### config.mk
export PLATFORM = asap7
export DESIGN_NAME = imem_loader
export DESIGN_NICKNAME = d
export VERILOG_FILES = /design/src/rtl/imem_loader.sv
export SDC_FILE = /design/constraint.sdc
export NUM_CORES = 1
export LEC_CHECK = 0
export ABC_AREA = 1
export BUFFER_PORTS_ARGS = -buffer_cell BUFx2_ASAP7_75t_R
export CAP_MARGIN = 25
export CORE_ASPECT_RATIO = 1.4
export CORE_MARGIN = 1
export CORE_UTILIZATION = 55
export CORNER = WC
export DETAILED_ROUTE_END_ITERATION = 7
export PLACE_DENSITY = 0.89
export SLEW_MARGIN = 40
export SYNTH_ARGS = -nofsm -noshare
export SYNTH_HDL_FRONTEND = slang
export SYNTH_SLANG_ARGS = --single-unit
### constraint.sdc
# times in ps, capacitances in fF
create_clock -name clk -period 570 [get_ports clk]
set_clock_uncertainty 15 [all_clocks]
set_input_delay 57 -clock clk [delete_from_list [all_inputs] [get_ports clk]]
set_output_delay 57 -clock clk [all_outputs]
set_load 10 [all_outputs]
### src/rtl/imem_loader.sv
// Boot-time instruction memory loader: streams an image into byte-addressed IM, zero-fills the tail,
// then releases the core. Define IMEM_LOADER_CHECKSUM_EN to require a trailing XOR checksum byte.
module imem_loader #(
  parameter int unsigned IM_BYTES = 64,
  parameter int unsigned AW       = $clog2(IM_BYTES)
) (
  input  logic          clk,
  input  logic          rst_n,
  input  logic          start,
  input  logic          s_valid,
  input  logic [7:0]    s_data,
  output logic          s_ready,
  output logic          im_we,
  output logic [AW-1:0] im_addr,
  output logic [7:0]    im_wdata,
  output logic          cpu_rst,
  output logic          done,
  output logic          err
);

  localparam int unsigned CW    = AW + 1;
  localparam int unsigned MAX_N = IM_BYTES / 4;

  typedef enum logic [2:0] {
    ST_HDR  = 3'd0,
    ST_LOAD = 3'd1,
    ST_CHK  = 3'd2,
    ST_FILL = 3'd3,
    ST_DONE = 3'd4,
    ST_ERR  = 3'd5
  } state_e;

  state_e        state_q, state_d;
  logic [CW-1:0] cnt_q, cnt_d;
  logic [CW-1:0] end_q, end_d;
  logic          s_ready_q, s_ready_d;
  logic          im_we_q, im_we_d;
  logic [AW-1:0] im_addr_q, im_addr_d;
  logic [7:0]    im_wdata_q, im_wdata_d;
  logic          cpu_rst_q, cpu_rst_d;
  logic          done_q, done_d;
  logic          err_q, err_d;
  logic          xfer_c;
  logic [CW-1:0] cnt_inc_c;
`ifdef IMEM_LOADER_CHECKSUM_EN
  logic [7:0]    xor_q, xor_d;
`endif

  assign xfer_c    = s_valid & s_ready_q;
  assign cnt_inc_c = cnt_q + CW'(1);

  // State and registered outputs
  always_ff @(posedge clk or negedge rst_n) begin
    if (!rst_n) begin
      state_q    <= ST_HDR;
      cnt_q      <= '0;
      end_q      <= '0;
      s_ready_q  <= 1'b0;
      im_we_q    <= 1'b0;
      im_addr_q  <= '0;
      im_wdata_q <= 8'h00;
      cpu_rst_q  <= 1'b1;
      done_q     <= 1'b0;
      err_q      <= 1'b0;
`ifdef IMEM_LOADER_CHECKSUM_EN
      xor_q      <= 8'h00;
`endif
    end else begin
      state_q    <= state_d;
      cnt_q      <= cnt_d;
      end_q      <= end_d;
      s_ready_q  <= s_ready_d;
      im_we_q    <= im_we_d;
      im_addr_q  <= im_addr_d;
      im_wdata_q <= im_wdata_d;
      cpu_rst_q  <= cpu_rst_d;
      done_q     <= done_d;
      err_q      <= err_d;
`ifdef IMEM_LOADER_CHECKSUM_EN
      xor_q      <= xor_d;
`endif
    end
  end

  // Next-state, write generation and output decode
  always_comb begin
    state_d    = state_q;
    cnt_d      = cnt_q;
    end_d      = end_q;
    im_we_d    = 1'b0;
    im_addr_d  = im_addr_q;
    im_wdata_d = im_wdata_q;
`ifdef IMEM_LOADER_CHECKSUM_EN
    xor_d      = xor_q;
`endif

    case (state_q)
      ST_HDR: begin
        if (xfer_c) begin
          if ((s_data == 8'd0) || (s_data > 8'(MAX_N))) begin
            state_d = ST_ERR;
          end else begin
            end_d   = CW'({s_data, 2'b00});
            cnt_d   = '0;
            state_d = ST_LOAD;
`ifdef IMEM_LOADER_CHECKSUM_EN
            xor_d   = 8'h00;
`endif
          end
        end
      end

      ST_LOAD: begin
        if (xfer_c) begin
          im_we_d    = 1'b1;
          im_addr_d  = cnt_q[AW-1:0];
          im_wdata_d = s_data;
          cnt_d      = cnt_inc_c;
`ifdef IMEM_LOADER_CHECKSUM_EN
          xor_d      = xor_q ^ s_data;
          if (cnt_inc_c == end_q) state_d = ST_CHK;
`else
          if (cnt_inc_c == end_q) state_d = ST_FILL;
`endif
        end
      end

`ifdef IMEM_LOADER_CHECKSUM_EN
      ST_CHK: begin
        if (xfer_c) state_d = (s_data == xor_q) ? ST_FILL : ST_ERR;
      end
`endif

      // A full image reaches here with cnt at IM_BYTES and leaves without writing
      ST_FILL: begin
        if (cnt_q == CW'(IM_BYTES)) begin
          state_d = ST_DONE;
        end else begin
          im_we_d    = 1'b1;
          im_addr_d  = cnt_q[AW-1:0];
          im_wdata_d = 8'h00;
          cnt_d      = cnt_inc_c;
        end
      end

      ST_DONE, ST_ERR: begin
        if (start) begin
          state_d = ST_HDR;
          cnt_d   = '0;
        end
      end

      default: state_d = ST_ERR;
    endcase

    s_ready_d = (state_d == ST_HDR) || (state_d == ST_LOAD) || (state_d == ST_CHK);
    cpu_rst_d = (state_d != ST_DONE);
    done_d    = (state_d == ST_DONE);
    err_d     = (state_d == ST_ERR);
  end

  assign s_ready  = s_ready_q;
  assign im_we    = im_we_q;
  assign im_addr  = im_addr_q;
  assign im_wdata = im_wdata_q;
  assign cpu_rst  = cpu_rst_q;
  assign done     = done_q;
  assign err      = err_q;

endmodule

### asap7_excerpts/config.mk
# Some lines of asap7/config.mk
# A value set with ?= is a default, which the design's own settings replace.
export DONT_USE_CELLS          = *x1p*_ASAP7* *xp*_ASAP7*
export DONT_USE_CELLS          += SDF* ICG*
export IO_PLACER_H             ?= M4
export IO_PLACER_V             ?= M5
export MIN_ROUTING_LAYER       ?= M2
export MIN_CLK_ROUTING_LAYER   ?= M4
export MAX_ROUTING_LAYER       ?= M7
### asap7_excerpts/tech.lef
# Some lines of asap7/lef/asap7_tech_1x_201209.lef
LAYER M1
  TYPE ROUTING ;
  DIRECTION VERTICAL ;
  PITCH 0.036 ;
  WIDTH 0.018 ;
END M1
LAYER M2
  TYPE ROUTING ;
  DIRECTION HORIZONTAL ;
  WIDTH 0.018 ;
  PITCH 0.045 0.036 ;
END M2
LAYER M3
  TYPE ROUTING ;
  DIRECTION VERTICAL ;
  PITCH 0.036 ;
  WIDTH 0.018 ;
END M3
LAYER M4
  TYPE ROUTING ;
  DIRECTION HORIZONTAL ;
  PITCH 0.048 ;
  WIDTH 0.024 ;
END M4
LAYER M5
  TYPE ROUTING ;
  DIRECTION VERTICAL ;
  PITCH 0.048 ;
  WIDTH 0.024 ;
END M5
LAYER M6
  TYPE ROUTING ;
  DIRECTION HORIZONTAL ;
  PITCH 0.064 ;
  WIDTH 0.032 ;
END M6
LAYER M7
  TYPE ROUTING ;
  DIRECTION VERTICAL ;
  PITCH 0.064 ;
  WIDTH 0.032 ;
  TYPE ROUTING ;
  DIRECTION VERTICAL ;
END M7
# Some lines of asap7/lef/asap7sc7p5t_28_R_1x_220121a.lef
SITE asap7sc7p5t
  CLASS CORE ;
  SIZE 0.054 BY 0.270 ;
END asap7sc7p5t
### asap7_excerpts/setRC.tcl
# Some lines of asap7/setRC.tcl
# kohm/um and fF/um, for estimates until the routed wires are extracted.
set_layer_rc -layer M2 -resistance 4.62311E-02 -capacitance 1.84542E-01
set_layer_rc -layer M3 -resistance 3.63251E-02 -capacitance 1.53955E-01
set_layer_rc -layer M4 -resistance 2.03083E-02 -capacitance 1.89434E-01
set_layer_rc -layer M5 -resistance 1.93005E-02 -capacitance 1.71593E-01
set_layer_rc -layer M6 -resistance 1.18619E-02 -capacitance 1.76146E-01
set_layer_rc -layer M7 -resistance 1.25311E-02 -capacitance 1.47030E-01
set_wire_rc -signal -resistance 3.23151E-02 -capacitance 1.73323E-01
set_wire_rc -clock -resistance 5.13971E-02 -capacitance 1.44549E-01
### asap7_excerpts/cells.lib
/* Parts of the Liberty data used for synthesis and timing (excerpt, values as in the source).
   Cells: for some kinds of gate, the type with the most total area after synthesis of the first
   run. Some cells of the worst setup path after synthesis of the first run are included. Delay
   tables are given for some arcs of that path, cut to the rows and columns near its slews and
   loads. Where several tables fit an arc's edges, the slowest sets its delay; tables that set no
   delay on this path are left out. All files have the units and conditions of the first. Everything
   else is left out. */
/* asap7/lib/NLDM/asap7sc7p5t_AO_RVT_SS_nldm_211120.lib.gz */
library (asap7sc7p5t_AO_RVT_SS_nldm_211120) {
  delay_model : table_lookup;
  capacitive_load_unit (1,ff);
  leakage_power_unit : "1pW";
  time_unit : "1ps";
  voltage_unit : "1V";
  input_threshold_pct_fall : 50;
  input_threshold_pct_rise : 50;
  nom_temperature : 100;
  nom_voltage : 0.63;
  output_threshold_pct_fall : 50;
  output_threshold_pct_rise : 50;
  slew_lower_threshold_pct_fall : 10;
  slew_lower_threshold_pct_rise : 10;
  slew_upper_threshold_pct_fall : 90;
  slew_upper_threshold_pct_rise : 90;
  operating_conditions (PVT_0P63V_100C) {
    process : 1;
    temperature : 100;
    voltage : 0.63;
  }
  cell (AO21x1_ASAP7_75t_R) {
    area : 0.08748;
    leakage_power () {
      value : 1595.57;
    }
    pin (Y) {
      direction : output;
      function : "(A1 * A2) + (B)";
    }
    pin (A1) {
      direction : input;
      capacitance : 0.514506;
      rise_capacitance : 0.514506;
      fall_capacitance : 0.50706;
    }
    pin (A2) {
      direction : input;
      capacitance : 0.528252;
      rise_capacitance : 0.528014;
      fall_capacitance : 0.528252;
    }
    pin (B) {
      direction : input;
      capacitance : 0.529141;
      rise_capacitance : 0.525341;
      fall_capacitance : 0.529141;
    }
  }
}
/* asap7/lib/NLDM/asap7sc7p5t_INVBUF_RVT_SS_nldm_220122.lib.gz */
library (asap7sc7p5t_INVBUF_RVT_SS_nldm_211120) {
  lu_table_template (delay_template_7x7_x1) {
    variable_1 : input_net_transition;
    variable_2 : total_output_net_capacitance;
  }
  cell (INVx3_ASAP7_75t_R) {
    area : 0.0729;
    pin (Y) {
      direction : output;
      function : "!A";
      timing () {
        related_pin : "A";
        timing_sense : negative_unate;
        timing_type : combinational;
        cell_rise (delay_template_7x7_x1) {
          index_1 ("40, 80");
          index_2 ("1.44, 2.88, 5.76");
          values ( \
            "16.6741, 22.0196, 30.0672", \
            "21.7425, 29.1648, 40.5314" \
          );
        }
      }
    }
    pin (A) {
      direction : input;
      capacitance : 1.64217;
      rise_capacitance : 1.64217;
      fall_capacitance : 1.6398;
    }
  }
}
/* asap7/lib/NLDM/asap7sc7p5t_OA_RVT_SS_nldm_211120.lib.gz */
library (asap7sc7p5t_OA_RVT_SS_nldm_211120) {
  lu_table_template (delay_template_7x7_x1) {
    variable_1 : input_net_transition;
    variable_2 : total_output_net_capacitance;
  }
  cell (OAI21x1_ASAP7_75t_R) {
    area : 0.11664;
    leakage_power () {
      value : 1909.21;
    }
    pin (Y) {
      direction : output;
      function : "(!A1 * !A2) + (!B)";
      timing () {
        related_pin : "B";
        timing_sense : negative_unate;
        timing_type : combinational;
        when : "(!A1 * A2)";
        cell_fall (delay_template_7x7_x1) {
          index_1 ("20, 40");
          index_2 ("2.88, 5.76");
          values ( \
            "26.0018, 38.6751", \
            "32.918, 45.6785" \
          );
        }
      }
    }
    pin (A1) {
      direction : input;
      capacitance : 1.02824;
      rise_capacitance : 1.02824;
      fall_capacitance : 1.01848;
    }
    pin (A2) {
      direction : input;
      capacitance : 0.874367;
      rise_capacitance : 0.874367;
      fall_capacitance : 0.872499;
    }
    pin (B) {
      direction : input;
      capacitance : 1.16756;
      rise_capacitance : 1.16664;
      fall_capacitance : 1.16756;
    }
  }
}
/* asap7/lib/NLDM/asap7sc7p5t_SEQ_RVT_SS_nldm_220123.lib */
library (asap7sc7p5t_SEQ_RVT_SS_nldm_220123) {
  lu_table_template (delay_template_7x7) {
    variable_1 : input_net_transition;
    variable_2 : total_output_net_capacitance;
  }
  cell (DFFASRHQNx1_ASAP7_75t_R) {
    area : 0.37908;
    leakage_power () {
      value : 4004.39;
    }
    pin (QN) {
      direction : output;
      function : "IQN";
      timing () {
        related_pin : "CLK";
        timing_sense : non_unate;
        timing_type : rising_edge;
        cell_fall (delay_template_7x7) {
          index_1 ("5, 10");
          index_2 ("1.44, 2.88");
          values ( \
            "89.6984, 103.894", \
            "91.5516, 105.75" \
          );
        }
      }
    }
    pin (CLK) {
      direction : input;
      capacitance : 0.433982;
      rise_capacitance : 0.433982;
      fall_capacitance : 0.433396;
    }
    pin (D) {
      direction : input;
      capacitance : 0.527811;
      rise_capacitance : 0.527811;
      fall_capacitance : 0.521693;
    }
    pin (RESETN) {
      direction : input;
      capacitance : 0.704025;
      rise_capacitance : 0.704025;
      fall_capacitance : 0.701066;
    }
    pin (SETN) {
      direction : input;
      capacitance : 1.02641;
      rise_capacitance : 1.02641;
      fall_capacitance : 1.0259;
    }
    ff (IQN,IQNN) {
      clear : "!SETN";
      clocked_on : "CLK";
      next_state : "!D";
      preset : "!RESETN";
    }
  }
}
/* asap7/lib/NLDM/asap7sc7p5t_SIMPLE_RVT_SS_nldm_211120.lib.gz */
library (asap7sc7p5t_SIMPLE_RVT_SS_nldm_211120) {
  lu_table_template (delay_template_7x7_x1) {
    variable_1 : input_net_transition;
    variable_2 : total_output_net_capacitance;
  }
  cell (NAND2x2_ASAP7_75t_R) {
    area : 0.1458;
    pin (Y) {
      direction : output;
      function : "(!A) + (!B)";
      timing () {
        related_pin : "B";
        timing_sense : negative_unate;
        timing_type : combinational;
        cell_fall (delay_template_7x7_x1) {
          index_1 ("10, 20, 40");
          index_2 ("2.88, 5.76, 11.52");
          values ( \
            "14.2181, 20.6181, 33.2933", \
            "17.4987, 23.9014, 36.5206", \
            "22.8616, 30.7435, 43.6297" \
          );
        }
      }
    }
    pin (A) {
      direction : input;
      capacitance : 1.79122;
      rise_capacitance : 1.79122;
      fall_capacitance : 1.73033;
    }
    pin (B) {
      direction : input;
      capacitance : 1.91095;
      rise_capacitance : 1.91095;
      fall_capacitance : 1.90864;
    }
  }
  cell (NOR2x1_ASAP7_75t_R) {
    area : 0.08748;
    leakage_power () {
      value : 1352.53;
    }
    pin (Y) {
      direction : output;
      function : "(!A * !B)";
    }
    pin (A) {
      direction : input;
      capacitance : 0.940205;
      rise_capacitance : 0.913092;
      fall_capacitance : 0.940205;
    }
    pin (B) {
      direction : input;
      capacitance : 0.955654;
      rise_capacitance : 0.955654;
      fall_capacitance : 0.953931;
    }
  }
  cell (NOR2x2_ASAP7_75t_R) {
    area : 0.1458;
    pin (Y) {
      direction : output;
      function : "(!A * !B)";
      timing () {
        related_pin : "B";
        timing_sense : negative_unate;
        timing_type : combinational;
        cell_rise (delay_template_7x7_x1) {
          index_1 ("10, 20, 40, 80");
          index_2 ("1.44, 2.88, 5.76, 11.52, 23.04");
          values ( \
            "13.7736, 18.5848, 27.926, 46.3576, 82.9721", \
            "16.6781, 21.4803, 30.8185, 49.2726, 85.8668", \
            "20.7427, 27.0768, 37.1449, 55.6709, 92.3044", \
            "25.6614, 34.1829, 47.7069, 68.4338, 105.231" \
          );
        }
      }
    }
    pin (A) {
      direction : input;
      capacitance : 1.81013;
      rise_capacitance : 1.75854;
      fall_capacitance : 1.81013;
    }
    pin (B) {
      direction : input;
      capacitance : 1.92722;
      rise_capacitance : 1.92722;
      fall_capacitance : 1.9247;
    }
  }
}
# Cells and area after synthesis of the first run, for the excerpt's cell types
# synth_cells_by_type
cell	n	total_area_um2
DFFASRHQNx1	34	12.889
NOR2x1	32	2.799
OAI21x1	21	2.449
AO21x1	19	1.662
NOR2x2	6	0.875
NAND2x2	5	0.729
INVx3	3	0.219
other types (20)	95	7.990
all cells	215	29.612

# Worst setup path after synthesis of the first run, arc by arc
# Ideal clock, no wire load.
# synth_path_start
path_type	reg-to-reg
launch_clk_at_ps	0.0
# synth_arcs
cell	arc	edge_in_out	input_transition_ps	output_load_fF	cell_delay_ps	out_arrival_ps
DFFASRHQNx1	CLK->QN	rise->fall	0.0	2.60	99.3	99.3
INVx3	A->Y	fall->rise	57.2	2.82	24.8	124.2
NAND2x2	B->Y	rise->fall	29.4	3.36	21.2	145.4
NOR2x2	B->Y	fall->rise	29.1	6.96	37.6	182.9
INVx3	A->Y	rise->fall	64.0	2.00	20.2	203.1
AO21x2	B->Y	fall->fall	21.3	5.93	56.9	260.0
NAND2x2	B->Y	fall->rise	39.5	2.33	27.0	287.0
OAI21x1	B->Y	rise->fall	32.8	3.67	33.9	320.9
NOR2x2	B->Y	fall->rise	47.1	5.48	38.0	358.9
INVx2	A->Y	rise->fall	52.2	1.74	20.3	379.2
OAI21x1	A2->Y	fall->rise	20.9	0.53	17.9	397.0
# synth_path_end
t_arrival_ps	397.0
t_required_ps	518.3
slack_ps	121.3

==> results.sh, run 1 <==
export IMPL_run_status="finished, final reports clean"
export IMPL_pre_cts_ws_ps=80.5
export IMPL_wl_m4_um=36
export IMPL_syn_inst=215
export IMPL_finalHoldViolations=0
export IMPL_crit_family="simple AND/OR/NAND/NOR gates"
export IMPL_postCtsSetupBuffers=0
export IMPL_finalWorstSetupSlack_ps=74.8
export IMPL_fin_crit_ps=495
export IMPL_crit_type="register to register"
export IMPL_reg2reg_slack_ps=75
export IMPL_mostFrequentLayoutCell="BUFx2"
export IMPL_cts_sinks=34
export IMPL_dr_pass1_iters=2
export IMPL_timing_slew_headroom_pct=49.3
export IMPL_wirelength_um=470
export IMPL_regArea_um2=12.9
export IMPL_core_um2=51.5
export IMPL_final_area_um2=35.4
export IMPL_grt_pass1_wl_um=809
export IMPL_wl_m3_um=257
export IMPL_htreeDepth=2
export IMPL_diodes=0
export IMPL_slowest_stage="DFFASRHQNx1"
export IMPL_ys_seq_elements=34
export IMPL_drt_vias_per_instance=5.45
export IMPL_clockBufferDepth=2
export IMPL_synth_avg_cell_area_um2=0.138
export IMPL_die_area_um2=87.6
export IMPL_crit_chain="INVx3 -> NAND2x2 -> NOR2x2 -> INVx3 -> AO21x2 -> NAND2x2 -> BUFx6f -> NOR2x1 -> AO21x1"
export IMPL_io_pins=31
export IMPL_cts_made_buffers=5
export IMPL_die_h_um=10.7
export IMPL_p_per_area_nw_per_um2=2170
export IMPL_drt_m2_wl_um=152
export IMPL_layout_common_cells="BUFx2, INVx1, DFFASRHQNx1, TIEHIx1, NOR2x1"
export IMPL_multiInputGateArea_um2=13.8
export IMPL_filler_cell_count=298
export IMPL_path_clk_slew_ps=46
export IMPL_globalRouteTotalUtil_pct=7.27
export IMPL_startpoint_type="register"
export IMPL_ant_nets=0
export IMPL_vdd_drop_max_mv=0.784
export IMPL_grt_pass1_vias=1894
export IMPL_clockRootBuffer="BUFx2"
export IMPL_area_growth_pct=19.6
export IMPL_place_area_um2=34.5
export IMPL_initial_utilization_pct=57.5
export IMPL_fin_util_pct=68.8
export IMPL_max_slew_worst_pin_slew_ps=162
export IMPL_cp_end_kind="register"
export IMPL_finalSetupViolations=0
export IMPL_hp_class="input pin to async pin"
export IMPL_dpl_hpwl_um=367
export IMPL_max_freq_mhz=2020
export IMPL_crit_required_ps=629
export IMPL_r2r_cells=9
export IMPL_fin_nets=294
export IMPL_cp_slowest_stage_delay_ps=118
export IMPL_path_depth=9
export IMPL_finalMaxSlewViolations=0
export IMPL_leakage_nw=405
export IMPL_cp_data_arrival_time_ps=555
export IMPL_clock_latency_ps=77
export IMPL_cts_tree="built"
export IMPL_io_buffers=30
export IMPL_fp_dieW_um=8.20
export IMPL_yosysSeqAreaShare_pct=43.5
export IMPL_via_count=1879
export IMPL_fin_tns_setup_ps=0
export IMPL_post_route_period_util_pct=86.9
export IMPL_drtIter0Drc=4
export IMPL_worstPathBufferInverterCount=3
export IMPL_drive_gt1_share_pct=26.5
export IMPL_grt_max_degree=35
export IMPL_whs_ps=1.34
export IMPL_ys_warn_count=1
export IMPL_drc=0
export IMPL_num_rows=31
export IMPL_path_max_fanout=17
export IMPL_place_gp_congestion=0.536
export IMPL_rsz0062_at_grt="false"
export IMPL_grt_overflow_total=0
export IMPL_wire_per_inst_um=1.36
export IMPL_ys_types=27
export IMPL_syn_area_um2=29.6
export IMPL_cap_violations=0
==> layer usage <==
metal  GRT usage [%]  up-vias  part of all wire, %
M3              16.6       84                   55
M6                 0        0                    0
M4              2.61       22                  7.7
M1                 -      759                    -
M2              13.1     1014                   32
M7                 0        -                    0
M5              3.07        0                  4.9
==> Yosys cell counts, drive strengths merged <==
library cell / instances / area share (%)
AND2: 8 / 2.4
AND3: 2 / 0.59
AND4: 1 / 0.34
AO21: 20 / 6.0
AOI21: 4 / 1.6
BUF: 7 / 2.8
DFFASRHQN: 34 / 44
INV: 42 / 6.9
NAND2: 20 / 6.9
NAND3: 5 / 3.2
NOR2: 38 / 12
NOR3: 4 / 2.2
OA21: 4 / 1.4
OA211: 1 / 0.39
OAI21: 21 / 8.3
OR3: 2 / 0.59
TIEHI: 1 / 0.15
XOR2: 1 / 0.54
==> timing repair <==
action	in CTS	in global routing
hold endpoints to repair	34	0
resized for setup	0	0
hold buffers	2	0
==> logic make-up after synthesis <==
| family | share of synthesized area [%] |
|---|---|
| buffers and inverters | 9.70 |
| and+or+nand+nor | 28.5 |
| xor gates and xnor gates | 0.542 |
| AOI/OAI and AO/OA | 17.6 |
| DFF | 43.5 |
| other | 0.148 |
==> area by class of cell <==
class                           count  share of cell area [%]
Tie cell                           34                    4.20
Tap cell                           62                    5.10
Sequential cell                    34                    36.4
Timing Repair Buffer               34                    7.24
Inverter                           42                    5.80
Multi-Input combinational cell    131                    39.0
Clock buffer                        8                    2.30
==> per-stage QoR <==
step / power, mW / std cells
3_3_place_gp: 0.0414 / 335
6_report: 0.0768 / 345
5_1_grt: 0.0792 / 345
2_1_floorplan: 0.0390 / 248
4_1_cts: 0.0770 / 345
3_5_place_dp: 0.0414 / 335
==> flip-flops by register name, indices dropped and copies added, names as in the netlist <==
register	count
cnt_q	7
cpu_rst	1
done	1
end_q	5
err	1
im_addr	6
im_wdata	8
im_we	1
s_ready	1
state_q	3
==> path summary, 6_finish.rpt <==
path                                to       start
setup / recovery           im_wdata[0]  state_q[0]
hold / removal                    done       rst_n
setup reg to reg           im_wdata[0]  state_q[0]
hold reg to reg               cnt_q[6]    cnt_q[6]
max in group asynchronous      cpu_rst       rst_n
min in group clk           im_wdata[7]   s_data[7]
==> where the power goes <==
group	internal, mW	switching [mW]
logic	0.00115	0.00341
clock network	0.0187	0.0177
registers	0.0355	0
Note: power is estimated with default switching activity, not from simulation.
==> run 2, diff against run 1 <==
Settings changed: CORE_MARGIN 1 to 1.2.
==> results.sh, run 2 (synthesis gave the netlist of run 1 again) <==
export IMPL_hp_class="input pin to async pin"
export IMPL_die_h_um=11.1
export IMPL_cp_end_kind="register"
export IMPL_startpoint_type="register"
export IMPL_clockBufferDepth=2
export IMPL_r2r_cells=8
export IMPL_crit_required_ps=602
export IMPL_max_slew_worst_pin_slew_ps=170
export IMPL_drc=0
export IMPL_wire_per_inst_um=1.40
export IMPL_grt_pass1_vias=1844
export IMPL_layout_common_cells="INVx1, BUFx2, DFFASRHQNx1, TIEHIx1, NOR2x1"
export IMPL_cts_made_buffers=5
export IMPL_grt_pass1_wl_um=827
export IMPL_finalMaxSlewViolations=0
export IMPL_post_route_period_util_pct=88.8
export IMPL_fin_crit_ps=506
export IMPL_initial_utilization_pct=57.5
export IMPL_htreeDepth=2
export IMPL_grt_overflow_total=0
export IMPL_dr_pass1_iters=2
export IMPL_largest_reg_flops=8
export IMPL_drt_vias_per_instance=5.44
export IMPL_cp_slowest_stage_delay_ps=125
export IMPL_path_clk_slew_ps=43
export IMPL_crit_type="register to register"
export IMPL_crit_family="simple AND/OR/NAND/NOR gates"
export IMPL_finalHoldViolations=0
export IMPL_max_freq_mhz=1980
export IMPL_place_gp_congestion=0.497
export IMPL_wirelength_um=479
export IMPL_p_per_area_nw_per_um2=1950
export IMPL_via_count=1859
export IMPL_fp_dieW_um=8.60
export IMPL_filler_cell_count=270
export IMPL_core_um2=51.5
export IMPL_io_pins=31
export IMPL_path_max_fanout=24
export IMPL_pre_cts_ws_ps=75.7
export IMPL_cts_tree="built"
export IMPL_diodes=0
export IMPL_vdd_drop_max_mv=0.737
export IMPL_globalRouteTotalUtil_pct=6.75
export IMPL_cp_common_cell="NAND2x2"
export IMPL_total_power_uw=68.5
export IMPL_leakage_nw=398
export IMPL_cap_violations=0
export IMPL_io_buffers=30
export IMPL_post_cts_resized=0
export IMPL_rsz0062_at_grt="false"
export IMPL_area_growth_pct=18.5
export IMPL_fin_nets=293
export IMPL_clockRootBuffer="BUFx2"
export IMPL_worstPathBufferInverterCount=2
export IMPL_grt_max_degree=35
export IMPL_num_rows=31
export IMPL_crit_chain="NAND2x2 -> NOR2x2 -> INVx3 -> AO21x2 -> NAND2x2 -> BUFx6f -> NAND2x1 -> OA21x2"
export IMPL_clock_latency_ps=74
export IMPL_r2r_end="im_addr[0]"
export IMPL_reg2reg_from="state_q[2]"
export IMPL_fin_util_pct=68.1
export IMPL_run_status="finished, final reports clean"
export IMPL_dpl_hpwl_um=388
export IMPL_cp_data_arrival_time_ps=538
export IMPL_drive_gt1_share_pct=25.7
export IMPL_timing_slew_headroom_pct=46.8
export IMPL_whs_ps=3.39
export IMPL_finalWorstSetupSlack_ps=64.0
export IMPL_drtIter0Drc=12
export IMPL_reg2reg_slack_ps=64
export IMPL_die_area_um2=95.3
export IMPL_ant_nets=0
export IMPL_slowest_stage="DFFASRHQNx1"
export IMPL_path_depth=8
export IMPL_fin_tns_setup_ps=0
export IMPL_finalSetupViolations=0
export IMPL_cts_sinks=34
[run 2: cell types whose count changed in the layout (fill, tap and decap cells not counted), sizes merged]
cell and delta:
BUF -3
[run 2: cell type report]
class | count | area [um2] | area share [%]
multi-input cells | 131 | 13.8 | 39.4
flip-flops and latches | 34 | 12.9 | 36.7
repair buffers | 33 | 2.49 | 7.11
inverters | 42 | 2.06 | 5.86
well taps | 62 | 1.81 | 5.15
tie cells | 34 | 1.49 | 4.24
clock buffers | 6 | 0.539 | 1.54
[run 2: power by group]
part	internal (mW)	switching, mW	total (mW)
combinational	0.00115	0.00341	0.00487
sequential	0.0355	0	0.0356
clock	0.0116	0.0163	0.0280
total	0.0483	0.0197	0.0685
[run 2: how the worst max path moves through the flow]
| stage | start | endpoint |
|---|---|---|
| 5_1_grt | state_q[2] | im_addr[0] |
| 4_1_cts | state_q[2] | im_addr[0] |
| 3_3_place_gp | state_q[2] | im_addr[0] |
| 6_report | state_q[2] | im_addr[0] |
| 3_5_place_dp | state_q[2] | im_addr[0] |
| 2_1_floorplan | state_q[0] | cnt_q[1] |
[run 2: what timing repair did]
action                    in CTS  in global routing
hold buffers                   2                  0
hold endpoints to repair      34                  0
setup buffers                  0                  0
[run 2: metrics by stage]
stage | instances | cell area (um2)
after floorplan | 248 | 31.1
after global placement | 334 | 34.4
after detailed placement | 334 | 34.4
after CTS | 342 | 35.1
after global routing | 342 | 35.1
final | 342 | 35.1
[run 2: layer usage]
metal / part of all wire, % / wire length, um / up-vias / global-route usage (%)
M3: 55 / 263 / 85 / 14.5
M6: 0 / 0 / 0 / 0
M5: 4.0 / 19 / 0 / 2.53
M1: - / - / 755 / -
M4: 7.7 / 37 / 19 / 2.36
M2: 33 / 158 / 1000 / 13.4
M7: 0 / 0 / - / 0
==> run 3, diff against run 2 <==
Settings changed: BUFFER_PORTS_ARGS -buffer_cell BUFx2_ASAP7_75t_R to -buffer_cell BUFx3_ASAP7_75t_R, REMOVE_ABC_BUFFERS set to 1.
==> results.sh, run 3 (synthesis gave the netlist of run 1 again) <==
export IMPL_run_status="finished, final reports clean"
export IMPL_hold_path_startpoint="s_data[6]"
export IMPL_fin_tns_setup_ps=0
export IMPL_rsz0062_at_grt="false"
export IMPL_crit_required_ps=604
export IMPL_finalSetupViolations=0
export IMPL_drtIter0Drc=11
export IMPL_m2_usage_pct=12.0
export IMPL_fin_crit_ps=502
export IMPL_post_cts_resized=0
export IMPL_timing_slew_headroom_pct=50.2
export IMPL_max_freq_mhz=1990
export IMPL_intPower_uw=55.7
export IMPL_wl_m4_um=29
export IMPL_core_um2=51.5
export IMPL_layout_common_cells="INVx1, DFFASRHQNx1, TIEHIx1"
export IMPL_combPwrFrac_pct=6.9
export IMPL_grt_pass1_vias=1814
export IMPL_drt_m2_wl_um=161
export IMPL_wire_per_inst_um=1.35
export IMPL_max_slew_worst_pin_slew_ps=159
export IMPL_use_m3_pct=14.5
export IMPL_finalHoldViolations=0
export IMPL_via_count=1900
export IMPL_place_area_um2=35.0
export IMPL_dr_pass1_iters=2
export IMPL_vdd_drop_max_mv=0.953
export IMPL_clockPowerShare_pct=47.1
export IMPL_postCtsSetupBuffers=0
export IMPL_reg2reg_from="state_q[0]"
export IMPL_ant_nets=0
export IMPL_diodes=0
export IMPL_clockBufferDepth=2
export IMPL_initial_utilization_pct=57.5
export IMPL_hp_class="input pin to register"
export IMPL_die_h_um=11.1
export IMPL_r2r_cells=8
export IMPL_wl_m3_um=261
export IMPL_io_pins=31
export IMPL_finalWorstSetupSlack_ps=68.4
export IMPL_pre_cts_ws_ps=79.0
export IMPL_wirelength_um=470
export IMPL_globalRouteTotalUtil_pct=6.41
export IMPL_p_sw_share_pct=27.5
export IMPL_cts_sinks=34
export IMPL_io_buffers=30
export IMPL_clock_latency_ps=78
export IMPL_grt_overflow_total=0
export IMPL_path_clk_slew_ps=50
export IMPL_r2r_end="im_addr[1]"
export IMPL_p_switching_uw=21.2
export IMPL_grt_max_degree=35
export IMPL_min_delay_path_depth=3
export IMPL_instances_no_fill=347
export IMPL_top_usage_layer="M3"
export IMPL_fp_dieW_um=8.60
export IMPL_cap_violations=0
export IMPL_place_gp_congestion=0.486
export IMPL_cts_tree="built"
export IMPL_dpl_hpwl_um=386
export IMPL_fin_nets=296
export IMPL_path_max_fanout=15
export IMPL_clockRootBuffer="BUFx2"
export IMPL_drc=0
export IMPL_area_growth_pct=21.6
export IMPL_p_seq_share_pct=46.0
export IMPL_startpoint_type="register"
export IMPL_crit_type="register to register"
export IMPL_final_area_um2=36.0
export IMPL_mostFrequentLayoutCell="INVx1"
export IMPL_p_per_area_nw_per_um2=2150
export IMPL_largest_reg_flops=8
export IMPL_finalMaxSlewViolations=0
export IMPL_grt_pass1_wl_um=787
export IMPL_drive_gt1_share_pct=27.0
export IMPL_min_to="im_wdata[6]"
export IMPL_cp_end_kind="register"
export IMPL_cts_made_buffers=5
export IMPL_leakage_nw=432
export IMPL_dp_cells=336
export IMPL_htreeDepth=2
export IMPL_num_rows=31
export IMPL_reg2reg_slack_ps=68
export IMPL_post_route_period_util_pct=88.0
export IMPL_drt_vias_per_instance=5.48
export IMPL_grt_util_m4_pct=2.11
export IMPL_die_area_um2=95.3
export IMPL_cp_data_arrival_time_ps=535
## run 3: power by group through the flow
| stage | registers (mW) | logic, mW | clock network, mW |
|---|---|---|---|
| 2_1_floorplan | 0.0368 | 0.00222 | 0 |
| 3_3_place_gp | 0.0368 | 0.00494 | 0 |
| 3_5_place_dp | 0.0368 | 0.00497 | 0 |
| 4_1_cts | 0.0356 | 0.00515 | 0.0366 |
| 5_1_grt | 0.0356 | 0.00569 | 0.0383 |
| 6_report | 0.0356 | 0.00532 | 0.0364 |
## run 3: how the worst max path moves through the flow
stage / startpoint / end / slack [ps] / cells past startpoint
2_1_floorplan: s_ready / cnt_q[6] / 87 / 6
3_3_place_gp: state_q[0] / im_wdata[7] / 91 / 8
3_5_place_dp: state_q[0] / im_wdata[2] / 79 / 8
4_1_cts: state_q[0] / im_addr[1] / 72 / 8
5_1_grt: state_q[0] / im_wdata[2] / 54 / 9
6_report: state_q[0] / im_addr[1] / 68 / 8
## run 3: what timing repair did
item / in CTS / in global routing
hold buffers: 2 / 1
setup endpoints to repair: 0 / 0
endpoints found under the hold margin: 34 / 1
## run 3: metrics by stage
| step | hold WS (ps) | utilization, % | total power, mW |
|---|---|---|---|
| 6_report | 13.5 | 69.9 | 0.0774 |
| 5_1_grt | 7.83 | 69.9 | 0.0796 |
| 4_1_cts | 0.713 | 69.7 | 0.0773 |
| 3_5_place_dp | 73.7 | 67.9 | 0.0418 |
| 3_3_place_gp | 73.6 | 67.9 | 0.0417 |
| 2_1_floorplan | -0.842 | - | 0.0390 |
## run 3: routing by layer
layer / share of wire [%] / vias to the layer above
M5: 3.6 / 0
M1: - / 763
M4: 6.2 / 19
M7: 0 / -
M3: 56 / 75
M6: 0 / 0
M2: 34 / 1043
## run 3: worst max-delay path, stage by stage, from the launching register on
cell and delay [ps]:
DFFASRHQNx1 118, INVx3 26, NAND2x2 23, NOR2x2 41
INVx3 24, AO21x2 59, NAND2x2 66, BUFx2 61
AO21x1 32
## run 3: cell type report
| cell class | instances | area [um2] |
|---|---|---|
| Fill cell | 285 | 15.5 |
| Timing Repair Buffer | 36 | 3.13 |
| Multi-Input combinational cell | 131 | 13.8 |
| Inverter | 42 | 2.06 |
| Clock buffer | 8 | 0.816 |
| Tap cell | 62 | 1.81 |
| Tie cell | 34 | 1.49 |
| Sequential cell | 34 | 12.9 |
